This design was run with a modified .lib file in place of the original IHP SG13G2 PDK's. Gate delays, capacitances and power were changed (see the excerpt below), so these are not the results of the original IHP SG13G2. The PDK's .lef, .gds and wire RC files are unchanged.

### src/rtl/io_bus_responder.sv
// Port-I/O responder: LED register, synchronized switches, debounced button with
// sticky press latch, prescaled timer. Define IO_IRQ_EN to add IRQ_MASK and irq.
module io_bus_responder #(
   parameter int unsigned DEBOUNCE_CYCLES = 16,
   parameter int unsigned PRESCALE        = 1000
) (
   input  logic        clk,
   input  logic        sync_rst,
   input  logic [15:0] addr,
   input  logic [15:0] data,
   input  logic        write,
   output logic [15:0] data_out,
   output logic [7:0]  LED,
   input  logic        button_1,
   input  logic [3:0]  switches,
   output logic        irq
);

   localparam int unsigned DCW = (DEBOUNCE_CYCLES > 1) ? $clog2(DEBOUNCE_CYCLES) : 1;
   localparam int unsigned PSW = (PRESCALE > 1) ? $clog2(PRESCALE) : 1;
   localparam logic [DCW-1:0] DEB_LAST = DCW'(DEBOUNCE_CYCLES - 1);
   localparam logic [PSW-1:0] PRE_LAST = PSW'(PRESCALE - 1);

   localparam logic [15:0] ADDR_LED    = 16'h0000;
   localparam logic [15:0] ADDR_SWITCH = 16'h0001;
   localparam logic [15:0] ADDR_BUTTON = 16'h0002;
   localparam logic [15:0] ADDR_TIMER  = 16'h0003;
   localparam logic [15:0] ADDR_MASK   = 16'h0004;

   logic           btn_meta_q, btn_sync_q;
   logic [3:0]     sw_meta_q, sw_sync_q;
   logic [DCW-1:0] deb_cnt_q, deb_cnt_d;
   logic           deb_lvl_q, deb_lvl_d;
   logic           press_q, press_d;
   logic           press_rise;
   logic [PSW-1:0] pre_q, pre_d;
   logic [15:0]    timer_q, timer_d;
   logic [7:0]     led_q, led_d;
   logic [15:0]    dout_q, dout_d;

   logic wr_led, wr_btn, wr_tmr;

   assign wr_led = write && (addr == ADDR_LED);
   assign wr_btn = write && (addr == ADDR_BUTTON);
   assign wr_tmr = write && (addr == ADDR_TIMER);

   // Level flips only after DEBOUNCE_CYCLES consecutive differing samples.
   always_comb begin
      deb_cnt_d  = deb_cnt_q;
      deb_lvl_d  = deb_lvl_q;
      press_rise = 1'b0;
      if (btn_sync_q == deb_lvl_q) begin
         deb_cnt_d = '0;
      end else if (deb_cnt_q == DEB_LAST) begin
         deb_lvl_d  = ~deb_lvl_q;
         deb_cnt_d  = '0;
         press_rise = ~deb_lvl_q;
      end else begin
         deb_cnt_d = deb_cnt_q + 1'b1;
      end
   end

   // Set is evaluated last so a coincident press beats the clear write.
   always_comb begin
      press_d = press_q;
      if (wr_btn && data[1]) press_d = 1'b0;
      if (press_rise)        press_d = 1'b1;
   end

   always_comb begin
      pre_d   = pre_q;
      timer_d = timer_q;
      if (wr_tmr) begin
         timer_d = data;
         pre_d   = '0;
      end else if (pre_q == PRE_LAST) begin
         timer_d = timer_q + 16'd1;
         pre_d   = '0;
      end else begin
         pre_d = pre_q + 1'b1;
      end
   end

   always_comb begin
      led_d = led_q;
      if (wr_led) led_d = data[7:0];
   end

`ifdef IO_IRQ_EN
   logic mask_q, mask_d;
   logic irq_q, irq_d;

   always_comb begin
      mask_d = mask_q;
      if (write && (addr == ADDR_MASK)) mask_d = data[0];
      irq_d = press_q & mask_q;
   end

   always_ff @(posedge clk or posedge sync_rst) begin
      if (sync_rst) begin
         mask_q <= 1'b0;
         irq_q  <= 1'b0;
      end else begin
         mask_q <= mask_d;
         irq_q  <= irq_d;
      end
   end

   assign irq = irq_q;
`else
   assign irq = 1'b0;
`endif

   // Read mux sees pre-write state, so same-cycle writes show up a cycle later.
   always_comb begin
      dout_d = '0;
      case (addr)
         ADDR_LED:    dout_d = {8'h00, led_q};
         ADDR_SWITCH: dout_d = {12'h000, sw_sync_q};
         ADDR_BUTTON: dout_d = {14'h0000, press_q, deb_lvl_q};
         ADDR_TIMER:  dout_d = timer_q;
`ifdef IO_IRQ_EN
         ADDR_MASK:   dout_d = {15'h0000, mask_q};
`endif
         default:     dout_d = '0;
      endcase
   end

   always_ff @(posedge clk or posedge sync_rst) begin
      if (sync_rst) begin
         btn_meta_q <= 1'b0;
         btn_sync_q <= 1'b0;
         sw_meta_q  <= '0;
         sw_sync_q  <= '0;
         deb_cnt_q  <= '0;
         deb_lvl_q  <= 1'b0;
         press_q    <= 1'b0;
         pre_q      <= '0;
         timer_q    <= '0;
         led_q      <= '0;
         dout_q     <= '0;
      end else begin
         btn_meta_q <= button_1;
         btn_sync_q <= btn_meta_q;
         sw_meta_q  <= switches;
         sw_sync_q  <= sw_meta_q;
         deb_cnt_q  <= deb_cnt_d;
         deb_lvl_q  <= deb_lvl_d;
         press_q    <= press_d;
         pre_q      <= pre_d;
         timer_q    <= timer_d;
         led_q      <= led_d;
         dout_q     <= dout_d;
      end
   end

   assign data_out = dout_q;
   assign LED      = led_q;

endmodule

### config.mk
export PLATFORM = ihp-sg13g2
export DESIGN_NAME = io_bus_responder
export DESIGN_NICKNAME = d
export VERILOG_FILES = /design/src/rtl/io_bus_responder.sv
export SDC_FILE = /design/constraint.sdc
export NUM_CORES = 1
export LEC_CHECK = 0
export ABC_CLOCK_PERIOD_IN_PS = 3750
export BUFFER_PORTS_ARGS = -buffer_cell sg13g2_buf_2
export CAP_MARGIN = 10
export CORE_MARGIN = 20
export CORE_UTILIZATION = 25
export CTS_CLUSTER_DIAMETER = 150
export DETAILED_ROUTE_END_ITERATION = 12
export LIB_FILES = /design/modified/sg13g2_stdcell_typ_1p20V_25C.lib
export PLACE_DENSITY = 0.5
export SYNTH_ARGS = -nofsm -noshare
export SYNTH_HDL_FRONTEND = slang
export SYNTH_SLANG_ARGS = --single-unit
### constraint.sdc
create_clock -name clk -period 3.75 [get_ports clk]
set_input_delay 0.75 -clock clk [delete_from_list [all_inputs] [get_ports clk]]
set_output_delay 0.75 -clock clk [all_outputs]
set_load 0.02 [all_outputs]
### ihp-sg13g2_excerpts/config.mk
# From ihp-sg13g2/config.mk (excerpt)
# A value set with ?= is a default, which the design's own settings replace.
export DONT_USE_CELLS += \
sg13g2_lgcp_1 \
sg13g2_sighold \
sg13g2_slgcp_1 \
sg13g2_dfrbp_2
export CORE_MARGIN ?= 17.5
export PLACE_DENSITY ?= 0.65
export MIN_ROUTING_LAYER    ?= Metal2
export MAX_ROUTING_LAYER    ?= Metal5
### ihp-sg13g2_excerpts/tech.lef
# From ihp-sg13g2/lef/sg13g2_tech.lef (excerpt)
LAYER Metal2
  TYPE ROUTING ;
  DIRECTION VERTICAL ;
  PITCH 0.48 ;
  WIDTH 0.20 ;
END Metal2
LAYER Metal3
  TYPE ROUTING ;
  DIRECTION HORIZONTAL ;
  PITCH 0.42 ;
  WIDTH 0.20 ;
END Metal3
LAYER Metal4
  TYPE ROUTING ;
  DIRECTION VERTICAL ;
  PITCH 0.48 ;
  WIDTH 0.20 ;
END Metal4
LAYER Metal5
  TYPE ROUTING ;
  DIRECTION HORIZONTAL ;
  PITCH 0.42 ;
  WIDTH 0.20 ;
END Metal5
# From ihp-sg13g2/lef/sg13g2_stdcell.lef (excerpt)
SITE CoreSite
  CLASS CORE ;
  SIZE 0.48 BY 3.78 ;
END CoreSite
### ihp-sg13g2_excerpts/setRC.tcl
# From ihp-sg13g2/setRC.tcl (excerpt)
# kohm/um and pF/um, for estimates until the routed wires are extracted.
set_layer_rc -layer Metal2 -resistance 2.53519E-03 -capacitance 1.69121E-04
set_layer_rc -layer Metal3 -resistance 1.54329E-03 -capacitance 1.82832E-04
set_layer_rc -layer Metal4 -resistance 6.31424E-04 -capacitance 1.66454E-04
set_layer_rc -layer Metal5 -resistance 6.84051E-04 -capacitance 8.57431E-05
set_wire_rc -signal -resistance 2.07259E-03 -capacitance 1.73072E-04
set_wire_rc -clock -resistance 2.48603E-03 -capacitance 1.44812E-04
### ihp-sg13g2_excerpts/modified/cells.lib
/* modified .lib (not the original values) */
/* Excerpt of the modified library that the flow read. Cells: for some kinds of gate, the type with
   the most instances after synthesis of run 1. It also covers part of the worst setup path after
   layout of run 1. Some of that path's arcs have their delay table, with only the index points near
   the path's slews and loads. Where several tables fit an arc's edges, the slowest sets its delay;
   tables that set no delay on this path are left out. Further tables are examples, with their first
   few index points only. Other cells, attributes and tables are omitted. */
/* /design/modified/sg13g2_stdcell_typ_1p20V_25C.lib (modified) */
library (sg13g2_stdcell_typ_1p20V_25C) {
  delay_model : table_lookup;
  capacitive_load_unit (1,pf);
  leakage_power_unit : "1pW";
  time_unit : "1ns";
  voltage_unit : "1V";
  nom_voltage : 1.2;
  power_lut_template (POWER_7x7ds1) {
    variable_1 : input_transition_time;
    variable_2 : total_output_net_capacitance;
  }
  lu_table_template (TIMING_DELAY_7x7ds1) {
    variable_1 : input_net_transition;
    variable_2 : total_output_net_capacitance;
  }
  power_lut_template (passive_POWER_7x1ds1) {
    variable_1 : input_transition_time;
  }
  cell (sg13g2_a22oi_1) {
    area : 10.8486;
    cell_leakage_power : 151.363;
    pin (Y) {
      direction : "output";
      function : "!((A1*A2)+(B1*B2))";
      timing () {
        related_pin : "A1";
        timing_sense : negative_unate;
        timing_type : combinational;
        cell_rise (TIMING_DELAY_7x7ds1) {
          index_1 ("0.0186, 0.0966, 0.174");
          index_2 ("0.001, 0.0234");
          values ( \
            "0.0859797, 0.295025", \
            "0.130425, 0.347981", \
            "0.156854, 0.392061" \
          );
        }
      }
    }
    pin (A1) {
      direction : "input";
      capacitance : 0.00316568;
    }
    pin (A2) {
      direction : "input";
      capacitance : 0.0031576;
    }
    pin (B1) {
      direction : "input";
      capacitance : 0.00309863;
    }
    pin (B2) {
      direction : "input";
      capacitance : 0.0030757;
    }
  }
  cell (sg13g2_and2_1) {
    area : 9.072;
    cell_leakage_power : 141.738;
    pin (X) {
      direction : "output";
      function : "(A*B)";
      timing () {
        related_pin : "B";
        timing_sense : positive_unate;
        timing_type : combinational;
        cell_rise (TIMING_DELAY_7x7ds1) {
          index_1 ("0.0186, 0.0966, 0.174");
          index_2 ("0.0234, 0.039");
          values ( \
            "0.215149, 0.282277", \
            "0.263978, 0.331192", \
            "0.298283, 0.365585" \
          );
        }
      }
    }
    pin (A) {
      direction : "input";
      capacitance : 0.0022883;
    }
    pin (B) {
      direction : "input";
      capacitance : 0.00228251;
    }
  }
  cell (sg13g2_buf_1) {
    area : 7.2576;
    cell_leakage_power : 118.039;
    pin (X) {
      direction : "output";
      function : "A";
    }
    pin (A) {
      direction : "input";
      capacitance : 0.0026029;
    }
  }
  cell (sg13g2_buf_2) {
    area : 9.072;
    pin (X) {
      direction : "output";
      function : "A";
      timing () {
        related_pin : "A";
        timing_sense : positive_unate;
        timing_type : combinational;
        cell_fall (TIMING_DELAY_7x7ds1) {
          index_1 ("0.0186, 0.0966, 0.174");
          index_2 ("0.001, 0.0468");
          values ( \
            "0.0641001, 0.128696", \
            "0.102195, 0.168156", \
            "0.127241, 0.195202" \
          );
        }
      }
    }
    pin (A) {
      direction : "input";
      capacitance : 0.00301215;
    }
  }
  cell (sg13g2_dfrbpq_1) {
    area : 48.9888;
    cell_leakage_power : 296.099;
    pin (Q) {
      direction : "output";
      function : "IQ";
      timing () {
        related_pin : "CLK";
        timing_sense : non_unate;
        timing_type : rising_edge;
        cell_rise (TIMING_DELAY_7x7ds1) {
          index_1 ("0.0186, 0.0966");
          index_2 ("0.001, 0.0234, 0.039");
          values ( \
            "0.15006, 0.212694, 0.254277", \
            "0.186128, 0.249314, 0.291009" \
          );
        }
      }
    }
    pin (CLK) {
      direction : "input";
      capacitance : 0.00254811;
      internal_power () {
        rise_power (passive_POWER_7x1ds1) {
          index_1 ("0.0186, 0.0966");
          values ( \
            "0.0125934, 0.012153" \
          );
        }
      }
    }
    pin (D) {
      direction : "input";
      capacitance : 0.00130605;
    }
    pin (RESET_B) {
      direction : "input";
      capacitance : 0.00467973;
    }
    ff (IQ,IQN) {
      clear : "RESET_B'";
      clocked_on : "CLK";
      next_state : "D";
    }
  }
  cell (sg13g2_inv_1) {
    area : 5.4432;
    cell_leakage_power : 44.1022;
    pin (Y) {
      direction : "output";
      function : "!(A)";
      timing () {
        related_pin : "A";
        timing_sense : negative_unate;
        timing_type : combinational;
        cell_rise (TIMING_DELAY_7x7ds1) {
          index_1 ("0.0186, 0.0966, 0.174");
          index_2 ("0.001, 0.0234, 0.039");
          values ( \
            "0.0380447, 0.157059, 0.237053", \
            "0.0736918, 0.235651, 0.318833", \
            "0.0914997, 0.297906, 0.390788" \
          );
        }
      }
    }
    pin (A) {
      direction : "input";
      capacitance : 0.00278143;
    }
  }
  cell (sg13g2_mux2_1) {
    area : 18.144;
    cell_leakage_power : 133.023;
    pin (X) {
      direction : "output";
      function : "(!S*A0)+(S*A1)";
      timing () {
        related_pin : "A0";
        timing_sense : positive_unate;
        timing_type : combinational;
        cell_rise (TIMING_DELAY_7x7ds1) {
          index_1 ("0.0186, 0.0966, 0.174");
          index_2 ("0.001, 0.0234");
          values ( \
            "0.0972031, 0.184091", \
            "0.140898, 0.228195", \
            "0.170631, 0.259027" \
          );
        }
      }
    }
    pin (A0) {
      direction : "input";
      capacitance : 0.00272494;
    }
    pin (A1) {
      direction : "input";
      capacitance : 0.00282692;
    }
    pin (S) {
      direction : "input";
      capacitance : 0.0049493;
    }
  }
  cell (sg13g2_nand2_1) {
    area : 7.2576;
    cell_leakage_power : 64.184;
    pin (Y) {
      direction : "output";
      function : "!(A*B)";
      timing () {
        related_pin : "B";
        timing_sense : negative_unate;
        timing_type : combinational;
        cell_fall (TIMING_DELAY_7x7ds1) {
          index_1 ("0.0966, 0.174");
          index_2 ("0.001, 0.0234, 0.039");
          values ( \
            "0.0579036, 0.160108, 0.222642", \
            "0.0717521, 0.190468, 0.256082" \
          );
        }
      }
    }
    pin (A) {
      direction : "input";
      capacitance : 0.00268391;
    }
    pin (B) {
      direction : "input";
      capacitance : 0.00276965;
    }
  }
  cell (sg13g2_nor2_1) {
    area : 7.2576;
    cell_leakage_power : 73.8019;
    pin (Y) {
      direction : "output";
      function : "!(A+B)";
      internal_power () {
        related_pin : "B";
        rise_power (POWER_7x7ds1) {
          index_1 ("0.0186, 0.0966, 0.174");
          index_2 ("0.001, 0.0234, 0.039");
          values ( \
            "0.00199674, 0.00237021, 0.00237245", \
            "0.00192217, 0.00214379, 0.00217554", \
            "0.00205991, 0.00212402, 0.00214104" \
          );
        }
      }
    }
    pin (A) {
      direction : "input";
      capacitance : 0.0031319;
    }
    pin (B) {
      direction : "input";
      capacitance : 0.00300663;
    }
  }
  cell (sg13g2_nor2b_1) {
    area : 9.072;
    pin (Y) {
      direction : "output";
      function : "!(A+!B_N)";
      timing () {
        related_pin : "A";
        timing_sense : negative_unate;
        timing_type : combinational;
        cell_rise (TIMING_DELAY_7x7ds1) {
          index_1 ("0.3294, 0.6408");
          index_2 ("0.001, 0.0234");
          values ( \
            "0.0909768, 0.30679", \
            "0.114605, 0.398198" \
          );
        }
      }
    }
    pin (A) {
      direction : "input";
      capacitance : 0.00301118;
    }
    pin (B_N) {
      direction : "input";
      capacitance : 0.00233391;
    }
  }
  cell (sg13g2_nor4_1) {
    area : 10.8864;
    pin (Y) {
      direction : "output";
      function : "!(A+B+C+D)";
      timing () {
        related_pin : "A";
        timing_sense : negative_unate;
        timing_type : combinational;
        cell_rise (TIMING_DELAY_7x7ds1) {
          index_1 ("0.0186, 0.0966, 0.174");
          index_2 ("0.001, 0.0234");
          values ( \
            "0.120505, 0.397906", \
            "0.146807, 0.42502", \
            "0.164332, 0.445101" \
          );
        }
      }
    }
    pin (A) {
      direction : "input";
      capacitance : 0.00307635;
    }
    pin (B) {
      direction : "input";
      capacitance : 0.00309309;
    }
    pin (C) {
      direction : "input";
      capacitance : 0.0030615;
    }
    pin (D) {
      direction : "input";
      capacitance : 0.00291757;
    }
  }
  cell (sg13g2_o21ai_1) {
    area : 9.072;
    cell_leakage_power : 129.173;
    pin (Y) {
      direction : "output";
      function : "!((A1+A2)*B1)";
      timing () {
        related_pin : "B1";
        timing_sense : negative_unate;
        timing_type : combinational;
        when : "(!A1 * A2)";
        cell_rise (TIMING_DELAY_7x7ds1) {
          index_1 ("0.0186, 0.0966");
          index_2 ("0.001, 0.0234");
          values ( \
            "0.0482288, 0.191108", \
            "0.0919853, 0.270951" \
          );
        }
      }
    }
    pin (A1) {
      direction : "input";
      capacitance : 0.00276467;
    }
    pin (A2) {
      direction : "input";
      capacitance : 0.00273929;
    }
    pin (B1) {
      direction : "input";
      capacitance : 0.0026319;
    }
  }
  cell (sg13g2_or4_1) {
    area : 14.5152;
    cell_leakage_power : 90.5996;
    pin (X) {
      direction : "output";
      function : "(A+B+C+D)";
      timing () {
        related_pin : "A";
        timing_sense : positive_unate;
        timing_type : combinational;
        cell_rise (TIMING_DELAY_7x7ds1) {
          index_1 ("0.0186, 0.0966");
          index_2 ("0.001, 0.0234, 0.039");
          values ( \
            "0.114159, 0.231853, 0.306525", \
            "0.186965, 0.304399, 0.379097" \
          );
        }
      }
    }
    pin (A) {
      direction : "input";
      capacitance : 0.00297603;
    }
    pin (B) {
      direction : "input";
      capacitance : 0.00287172;
    }
    pin (C) {
      direction : "input";
      capacitance : 0.00283405;
    }
    pin (D) {
      direction : "input";
      capacitance : 0.00273963;
    }
  }
  cell (sg13g2_tielo) {
    area : 7.2576;
    cell_leakage_power : 53.7986;
    pin (L_LO) {
      direction : "output";
      function : "0";
    }
  }
  cell (sg13g2_xor2_1) {
    area : 14.5152;
    cell_leakage_power : 101.649;
    pin (X) {
      direction : "output";
      function : "(A^B)";
      timing () {
        related_pin : "A";
        timing_sense : non_unate;
        timing_type : combinational;
        cell_rise (TIMING_DELAY_7x7ds1) {
          index_1 ("0.0186, 0.0966, 0.174");
          index_2 ("0.001, 0.0234, 0.039");
          values ( \
            "0.0751695, 0.244054, 0.359722", \
            "0.111795, 0.286422, 0.402467", \
            "0.134208, 0.322086, 0.439103" \
          );
        }
      }
      internal_power () {
        related_pin : "B";
        rise_power (POWER_7x7ds1) {
          index_1 ("0.0186, 0.0966, 0.174");
          index_2 ("0.001, 0.0234, 0.039");
          values ( \
            "0.0116518, 0.0109653, 0.0106103", \
            "0.0105092, 0.0104181, 0.0101888", \
            "0.0102539, 0.0102887, 0.0101204" \
          );
        }
      }
    }
    pin (A) {
      direction : "input";
      capacitance : 0.00545801;
    }
    pin (B) {
      direction : "input";
      capacitance : 0.00487883;
    }
  }
}
Results with the modified .lib:
# Word level (Yosys, flattened, before mapping)
# Index checks and enable logic that the tools add are counted.
[totals]
ff_bits = 66
input_bits = 40
[classes]
n_addsub = 3
bitwise = 2
n_mux = 11
n_reduce_logical = 8
n_eq_ne = 6
[op_table]
columns = ["cell", "count"]
rows = [
  ["case mux 16 bit (4 select lines)", 1],
  ["== test 16 x 2 -> 1 bit, second input constant", 2],
  ["two-way mux 16 bit", 2],
  ["two-way mux 10 bit", 2],
  ["adder 16 x 1 -> 16 bit, second input constant", 1],
  ["== test 16 x 1 -> 1 bit, second input constant", 1],
  ["zero test 16 bit", 1],
  ["adder 10 x 1 -> 10 bit, second input constant", 1],
  ["== test 10 bit, second input constant", 1],
  ["two-way mux 4 bit", 2],
  ["adder 4 x 1 -> 4 bit, second input constant", 1],
  ["== test 4 bit, second input constant", 1],
  ["logical AND 1 bit", 4],
  ["two-way mux 1 bit", 4],
  ["nonzero test 2 bit", 2],
  ["inverter 1 bit", 2],
  ["AND reduction 2 bit", 1],
  ["== test 1 bit", 1],
]

# Depth between registers and ports, before layout
# Gate-level depths: netlist of run 1.
[depth]
depth_word = 5
depth_mapped = 8
depth_no_buf = 6

# Worst setup path before layout of run 1
# No wires, ideal clock.
[synth_path]
path_kind = "input-to-reg"
startpoint = "in addr[1]"
endpoint = "reg timer_q[0]"
n_path_buf = 3
path_slack_ns = 1.622
setup_ns = 0.133
t_arrival_ns = 1.996
cell_stages = 7
cell_sequence = "buf_2 > and2_1 > nor2b_1 > and2_1 > buf_1 > buf_1 > o21ai_1"
[synth_via]
elab_chain_len = 3
[synth_lines]
columns = ["item", "line", "text"]
rows = [
  ["start, declared", "9", "input logic [15:0] addr,"],
  ["== test 16 x 2 -> 1 bit (*)", "45", "assign wr_tmr = write && (addr == ADDR_TIMER);"],
  ["logical AND 1 bit (*)", "45", ""],
  ["two-way mux 16 bit / nonzero test 2 bit (equally long branches)", "-", ""],
  ["end signal, assigned", "151", "timer_q <= timer_d;"],
  ["end, declared", "37", "logic [15:0] timer_q, timer_d;"],
]
# Mark *: on every way between the ends. The rest lies on a longest branch, timed or not.
# A chain may end at the register's enable or synchronous reset.

# Worst setup path after layout of run 1
[layout_path]
startpoint = "in addr[2]"
endpoint = "reg timer_q[3]"
# The elaborated chain is that of the path after synthesis.

# Use of the excerpt's cells after synthesis of run 1
[synth_cell_usage]
columns = ["cell_type", "count", "area_um2"]
rows = [
  ["dfrbpq_1", 66, 3233.3],
  ["nor2_1", 29, 210.5],
  ["nand2_1", 24, 174.2],
  ["o21ai_1", 18, 163.3],
  ["xor2_1", 16, 232.2],
  ["and2_1", 12, 108.9],
  ["mux2_1", 11, 199.6],
  ["a22oi_1", 8, 86.8],
  ["buf_1", 7, 50.8],
  ["inv_1", 6, 32.7],
  ["nor2b_1", 4, 36.3],
  ["nor4_1", 3, 32.7],
  ["or4_1", 1, 14.5],
  ["buf_2", 1, 9.1],
  ["tielo", 1, 7.3],
  ["other types (12)", 43, 549.8],
  ["total", 250, 5141.7],
]

# Worst setup path after layout of run 1, arc by arc
# With extracted wires. A load is pins plus wire; the timer also models wire resistance, so a delay can differ from the table's value at that load.
[layout_launch]
path_kind = "input-to-reg"
port_arrival_ns = 0.7500
[layout_arcs]
columns = ["cell_type", "pins", "edges", "wire_delay_in_ns", "input_slew_ns", "load_cap_pF", "cell_delay_ns", "out_arrival_ns"]
rows = [
  ["buf_2", "A->X", "fall->fall", 0.0001, 0.0001, 0.0054, 0.0613, 0.8114],
  ["nor4_1", "A->Y", "fall->rise", 0.0001, 0.0222, 0.0043, 0.1624, 0.9738],
  ["nand4_1", "B->Y", "rise->fall", 0.0000, 0.1394, 0.0321, 0.3555, 1.3293],
  ["nor2b_1", "A->Y", "fall->rise", 0.0008, 0.3617, 0.0101, 0.1841, 1.5142],
  ["and2_1", "B->X", "rise->rise", 0.0001, 0.1570, 0.0252, 0.2984, 1.8127],
  ["buf_1", "A->X", "rise->rise", 0.0001, 0.1706, 0.0326, 0.2051, 2.0180],
  ["buf_1", "A->X", "rise->rise", 0.0004, 0.1461, 0.0332, 0.1996, 2.2180],
  ["nand2_1", "B->Y", "rise->fall", 0.0008, 0.1485, 0.0057, 0.0909, 2.3097],
  ["o21ai_1", "B1->Y", "fall->rise", 0.0001, 0.0554, 0.0031, 0.0836, 2.3933],
]
[layout_path_end]
t_arrival_ns = 2.3933
required_ns = 3.9307
path_slack_ns = 1.5374

Results with the modified .lib:
==> flow_summary.ini, run 1 <==
[outcome]
status = complete, but fails checks
violations = max-fanout violations

[grt]
grtUsagemetal2_pct = 9.64
top_usage_layer = Metal2
grt_usage_pct = 4.01
use_metal3_pct = 6.73
antenna_found_initial = 0
grt_start_max_net_pins = 17
grt_pass1_wl_um = 14700
use_metal4_pct = 0
grt_pass1_vias = 2109
grt_remaining_overflow = 0

[sta]
worst_slack_ns = 1.54
grt_setup_unrepaired = no
post-route-period-util_pct = 59.0
fin_crit_ns = 2.21
slew_headroom_pct = 77.0
finalSetupTns_ns = 0
slew_violations = 0
setup_viol = 0
hold_viol = 0
drv_fanout = 1
clock_skew_ns = 0.00374
worst_pin_slew_ns = 0.576
fmax_mhz = 452

[synth]
avgSynthCellArea_um2 = 20.6
yosys_warnings = 1
syn_nets = 290
ys_ff_latch = 66
synthDistinctLibCells = 27
synth_area_um2 = 5140
synthCells = 250
yosysSeqAreaShare_pct = 62.9

[floorplan]
io_pins = 65
dieArea_um2 = 33600
core-area_um2 = 20000
initial_core_util_pct = 25.7
die_h_um = 183
rows = 37
dieWidth_um = 183
nWellTaps = 0

[final_layout]
syn_to_final_growth_pct = 28.6
layout.nets = 380
final_common_cell = dfrbpq_1
ff_latch_area_um2 = 3230
multi_input_area_um2 = 1790
num_antenna_cells = 0
final_cell_mix = dfrbpq_1 (66), buf_2 (63), buf_1 (31)
final_layout_size_suffix_gt1_share_pct = 23.3
fill_cells = 1301
stdcell_count = 352

[worst_setup_path]
worstPathCellList = buf_2 -> nor4_1 -> nand4_1 -> nor2b_1 -> and2_1 -> buf_1 -> buf_1 -> nand2_1 -> o21ai_1
crit_required_ns = 3.93
crit_top_cell = buf_1
path_class = in2reg
slowest_stage = nand4_1
crit_fanout = 8
cp.arrival_ns = 2.39
reg2reg_from = pre_q[1]$_DFF_PP0_
start_kind = input pin
end_kind = flop
critPathMaxStageDelay_ns = 0.36
startpoint = addr[2]

[min_path]
hold_start = sw_meta_q[1]$_DFF_PP0_
hp-class = reg2reg

[place]
gp_congestion = 0.545
place_inst = 321
pre_cts_slack_ns = 1.22
port_buffers = 63
dp_hpwl_um = 7430

[clocking]
post_cts_resized = 0
clock-sinks = 66
postCtsHoldBufs = 0
clk-insertion-delay-late_ns = 0.32
cts_buffers = 17
cts.htree.levels = 4
clkTransAtPathRegs_ns = 0.03
max-clock-path-buffers = 2
cts_tree = done
clk_root_buffer_cell = buf_8
post-cts-setup-buffers = 0

[power]
p_int_uw = 2230
power_frac_seq_pct = 43.9
switchingPower_uw = 310
powerDensity_nw_per_um2 = 384
switching_share_pct = 12.2
pwr-share-clk_pct = 53.0
comb_power_share_pct = 3.2
p_leak_uw = 0.807
p_total_uw = 2540
ir_drop_mv = 10.3

[flow_run]
maxCapViolations = 0

[detailed_routing]
vias_per_cell = 5.59
vias = 1968
ant_nets = 0
post_drt_wl_per_cell_um = 27.0
first_pass_iters = 4
drt_iter0_drc = 55
drc = 0
routed_wl_um = 9510
-- through the flow --
step	hold slack [ns]	instance area (µm²)	util, %
final	0.184	6610	33.1
after global routing	0.186	6610	33.1
after CTS	0.184	6610	33.1
after detailed placement	0.176	5760	28.8
after global placement	0.178	5760	28.8
after floorplan	0.176	5140	-
-- flip-flops by register name, indices dropped and copies added (netlist names) --
register / cells
deb_lvl_q: 1
deb_cnt_q: 4
sw_sync_q: 4
pre_q: 10
data_out: 16
btn_sync_q: 1
sw_meta_q: 4
press_q: 1
timer_q: 16
btn_meta_q: 1
LED: 8
-- routing by layer --
metal   wire (µm)  vias to the layer above  part of all wire [%]
Metal1          -                     1092                     -
Metal2       4990                      870                    52
Metal3       4490                        6                    47
Metal4         26                        0                  0.27
Metal5          0                        -                     0
-- power groups by stage --
stage | registers (µW) | clock network [µW] | logic [µW]
6_report | 1110 | 1340 | 80.3
5_1_grt | 1120 | 1390 | 89.2
4_1_cts | 1110 | 1360 | 81.6
3_5_place_dp | 1120 | 0 | 80.8
3_3_place_gp | 1120 | 0 | 80.6
2_1_floorplan | 1120 | 0 | 49.1
-- final cells by class --
type / count / share of cell area (%)
Tie cell: 1 / 0.110
Multi-Input combinational cell: 168 / 27.1
Clock buffer: 31 / 12.9
Inverter: 6 / 0.494
Timing Repair Buffer: 80 / 10.5
Sequential cell: 66 / 48.9
-- cells in the mapped netlist --
cell	count	area share [%]
mux2_1	11	3.9
nor2_1	29	4.1
nand2b_1	3	0.53
xor2_1	16	4.5
or2_1	1	0.18
buf_1	7	0.99
a22oi_1	8	1.7
or4_1	1	0.28
inv_1	6	0.64
o21ai_1	18	3.2
tielo	1	0.14
nor2b_1	4	0.71
buf_2	1	0.18
and2_1	12	2.1
nand3_1	9	1.6
mux4_1	2	1.5
nor3_1	2	0.35
nor4_1	3	0.64
and4_1	1	0.28
dfrbpq_1	66	63
or2_2	1	0.21
nand4_1	9	1.9
nor4_2	1	0.42
nand2_1	24	3.4
a21oi_1	2	0.35
xnor2_1	11	3.1
buf_4	1	0.28
-- worst paths after layout --
| kind | cells after the start | end | slack [ns] |
|---|---|---|---|
| setup / recovery | 9 | timer_q[3]$_DFFE_PP0P_ | 1.54 |
| hold reg to reg | 0 | sw_sync_q[1]$_DFF_PP0_ | 0.18 |
| max in group asynchronous | 5 | data_out[7]$_DFF_PP0_ | 2.15 |
| hold / removal | 0 | sw_sync_q[1]$_DFF_PP0_ | 0.18 |
| setup reg to reg | 7 | timer_q[10]$_DFFE_PP0P_ | 1.65 |
| min in group asynchronous | 2 | pre_q[8]$_DFF_PP0_ | 0.85 |
-- critical path, delay by kind of cell --
kind            cells  cell delay [ns]
compound gates      1             0.08
simple gates        5             1.09
buf+inv             3             0.47
-- cells by family (layout without fill, tap and decap cells) --
| logic type | count (synthesis) | after routing | synth area share, % |
|---|---|---|---|
| AND/OR/NAND/NOR | 100 | 100 | 16.7 |
| flip-flops | 66 | 66 | 62.9 |
| AO/OA/AOI/OAI | 28 | 28 | 5.22 |
| XOR/XNOR | 27 | 27 | 7.62 |
| buffers and inverters | 15 | 117 | 2.08 |
| multiplexers | 13 | 13 | 5.36 |
| other | 1 | 1 | 0.141 |
Note: power is estimated with default switching activity, not from simulation.
==> inputs of run 2 (changes only) <==
ABC_AREA = 1   (was default)
ABC_CLOCK_PERIOD_IN_PS = 2050   (was 3750)
clock period = 2.05 ns   (was 3.75 ns; I/O delays follow)
Results with the modified .lib:
==> flow_summary.ini, run 2 <==
[outcome]
status = complete, but fails checks
violations = max-fanout violations

[power]
switchingPower_uw = 543
powerDensity_nw_per_um2 = 672
power_frac_seq_pct = 44.0
pwr-share-clk_pct = 53.9
p_leak_uw = 0.813
p_total_uw = 4580
ir_drop_mv = 22.8
switching_share_pct = 11.8
p_int_uw = 4040
comb_power_share_pct = 2.1

[synth]
synth_flop_cell = dfrbpq_1
netlist.area_leader.share_pct = 60.9
synthDistinctLibCells = 26
synth_area_um2 = 5310
yosys_warnings = 1
synth_area_leaders = dfrbpq_1 (61%), nand2_1 (6.7%), nor2_1 (5.1%), inv_1 (3.7%), nand3_1 (3.1%)
ys_ff_latch = 66
synthCells = 308
synth_most_common_cell = dfrbpq_1
avgSynthCellArea_um2 = 17.2
syn_nets = 348
yosys.area.top_type = dfrbpq_1
synth_common_cells = dfrbpq_1 (66), nand2_1 (49), nor2_1 (37)
yosysSeqAreaShare_pct = 60.9

[worst_setup_path]
crit_path_end = timer_q[15]$_DFFE_PP0P_
startpoint = timer_q[1]$_DFFE_PP0P_
reg2reg_from = timer_q[1]$_DFFE_PP0P_
end_kind = flop
cp.arrival_ns = 1.85
r2r_slack_ns = 0.42
path_class = reg2reg
crit_fanout = 4
rr_worst_depth = 11
start_kind = flop
crit_required_ns = 2.27
r2r-end = timer_q[15]$_DFFE_PP0P_

[sta]
slew_violations = 0
finalSetupTns_ns = 0
hold_viol = 0
post-route-period-util_pct = 79.7
slew_headroom_pct = 89.3
fmax_mhz = 612
clock_skew_ns = 0.00341
grt_setup_unrepaired = no
setup_viol = 0
worst_pin_slew_ns = 0.269
drv_fanout = 1
worst_slack_ns = 0.417
fin_crit_ns = 1.63

[place]
dp_hpwl_um = 8510
port_buffers = 63
gp_congestion = 0.482
pre_cts_slack_ns = 0.181

[detailed_routing]
first_pass_iters = 4
ant_nets = 0
vias_per_cell = 5.35
vias = 2231
routed_wl_um = 10700
drc = 0
post_drt_wl_per_cell_um = 25.7
drt_iter0_drc = 89

[floorplan]
nWellTaps = 0
rows = 37
core-area_um2 = 20300
initial_core_util_pct = 26.1
die_h_um = 186
io_pins = 65
dieArea_um2 = 34500
dieWidth_um = 186

[final_layout]
syn_to_final_growth_pct = 28.6
final_cell_mix = dfrbpq_1 (66), buf_2 (64), nand2_1 (49)
post-route-util_pct = 33.5
layout.nets = 445
final_layout_size_suffix_gt1_share_pct = 23.3
ff_latch_area_um2 = 3230
num_antenna_cells = 0
multi_input_area_um2 = 1770
final_common_cell = dfrbpq_1
fill_cells = 1340

[clocking]
clkTransAtPathRegs_ns = 0.03
clk_root_buffer_cell = buf_8
cts.htree.levels = 4
post-cts-setup-buffers = 0
max-clock-path-buffers = 2
clk-insertion-delay-late_ns = 0.33
post_cts_resized = 0
cts_buffers = 17
cts_tree = done
postCtsHoldBufs = 0
clock-sinks = 66

[min_path]
hp-class = in2reg

[grt]
grt_usage_pct = 4.43
grt_start_max_net_pins = 17
antenna_found_initial = 0
grt_pass1_wl_um = 16500
grt_remaining_overflow = 0
grt_pass1_vias = 2372

[flow_run]
maxCapViolations = 0
run 2: worst min path at each step:
stage / end / cells past startpoint / from / slack (ns)
after floorplan: btn_sync_q$_DFF_PP0_ / 0 / btn_meta_q$_DFF_PP0_ / 0.18
after global placement: sw_sync_q[2]$_DFF_PP0_ / 0 / sw_meta_q[2]$_DFF_PP0_ / 0.18
after detailed placement: sw_sync_q[2]$_DFF_PP0_ / 0 / sw_meta_q[2]$_DFF_PP0_ / 0.18
after CTS: sw_meta_q[1]$_DFF_PP0_ / 1 / switches[1] / 0.15
after global routing: sw_meta_q[1]$_DFF_PP0_ / 1 / switches[1] / 0.14
final: sw_meta_q[1]$_DFF_PP0_ / 1 / switches[1] / 0.17
run 2: final cells by class:
cell class / instances / share of cell area, %
sequential: 66 / 47.4
multi-input combinational: 195 / 25.9
inverter: 40 / 3.48
tie: 1 / 0.106
timing repair buffer: 84 / 10.6
clock buffer: 31 / 12.5
run 2: power groups by stage:
stage	combinational [µW]	sequential, µW	clock (µW)
floorplan	39.3	2030	0
global placement	94.4	2030	0
detailed placement	96.9	2040	0
CTS	97.3	2020	2500
global route	106	2020	2560
finish	95.2	2020	2470
run 2: cell families after synthesis:
kind of cell | synth area share, %
muxes | 2.05
DFF | 60.9
buffers and inverters | 5.57
and+or+nand+nor | 22.8
xor gates and xnor gates | 1.92
other | 0.137
AOI/OAI and AO/OA | 6.56
run 2: critical path: stages (launching register included):
cell and delay, ns:
dfrbpq_1 0.23, nand3_1 0.17, nor2b_2 0.12, nand4_1 0.21
nor3_2 0.17, nand4_1 0.18, nor2b_2 0.13, nand3_1 0.12
nand2_1 0.05, nand3_1 0.07, nand2_1 0.05, nand2_2 0.04
run 2: per-stage QoR:
step	cells	hold slack [ns]	instance area, µm²
finish	417	0.169	6820
global route	417	0.144	6820
CTS	417	0.149	6820
detailed placement	386	0.178	5970
global placement	386	0.176	5970
floorplan	308	0.176	5310
run 2: per-layer routing:
metal | vias to the layer above | wire, µm | track usage [%]
Metal2 | 959 | 6120 | 11.4
Metal5 | - | 0 | 0
Metal1 | 1259 | - | -
Metal3 | 13 | 4510 | 6.82
Metal4 | 0 | 80 | 0
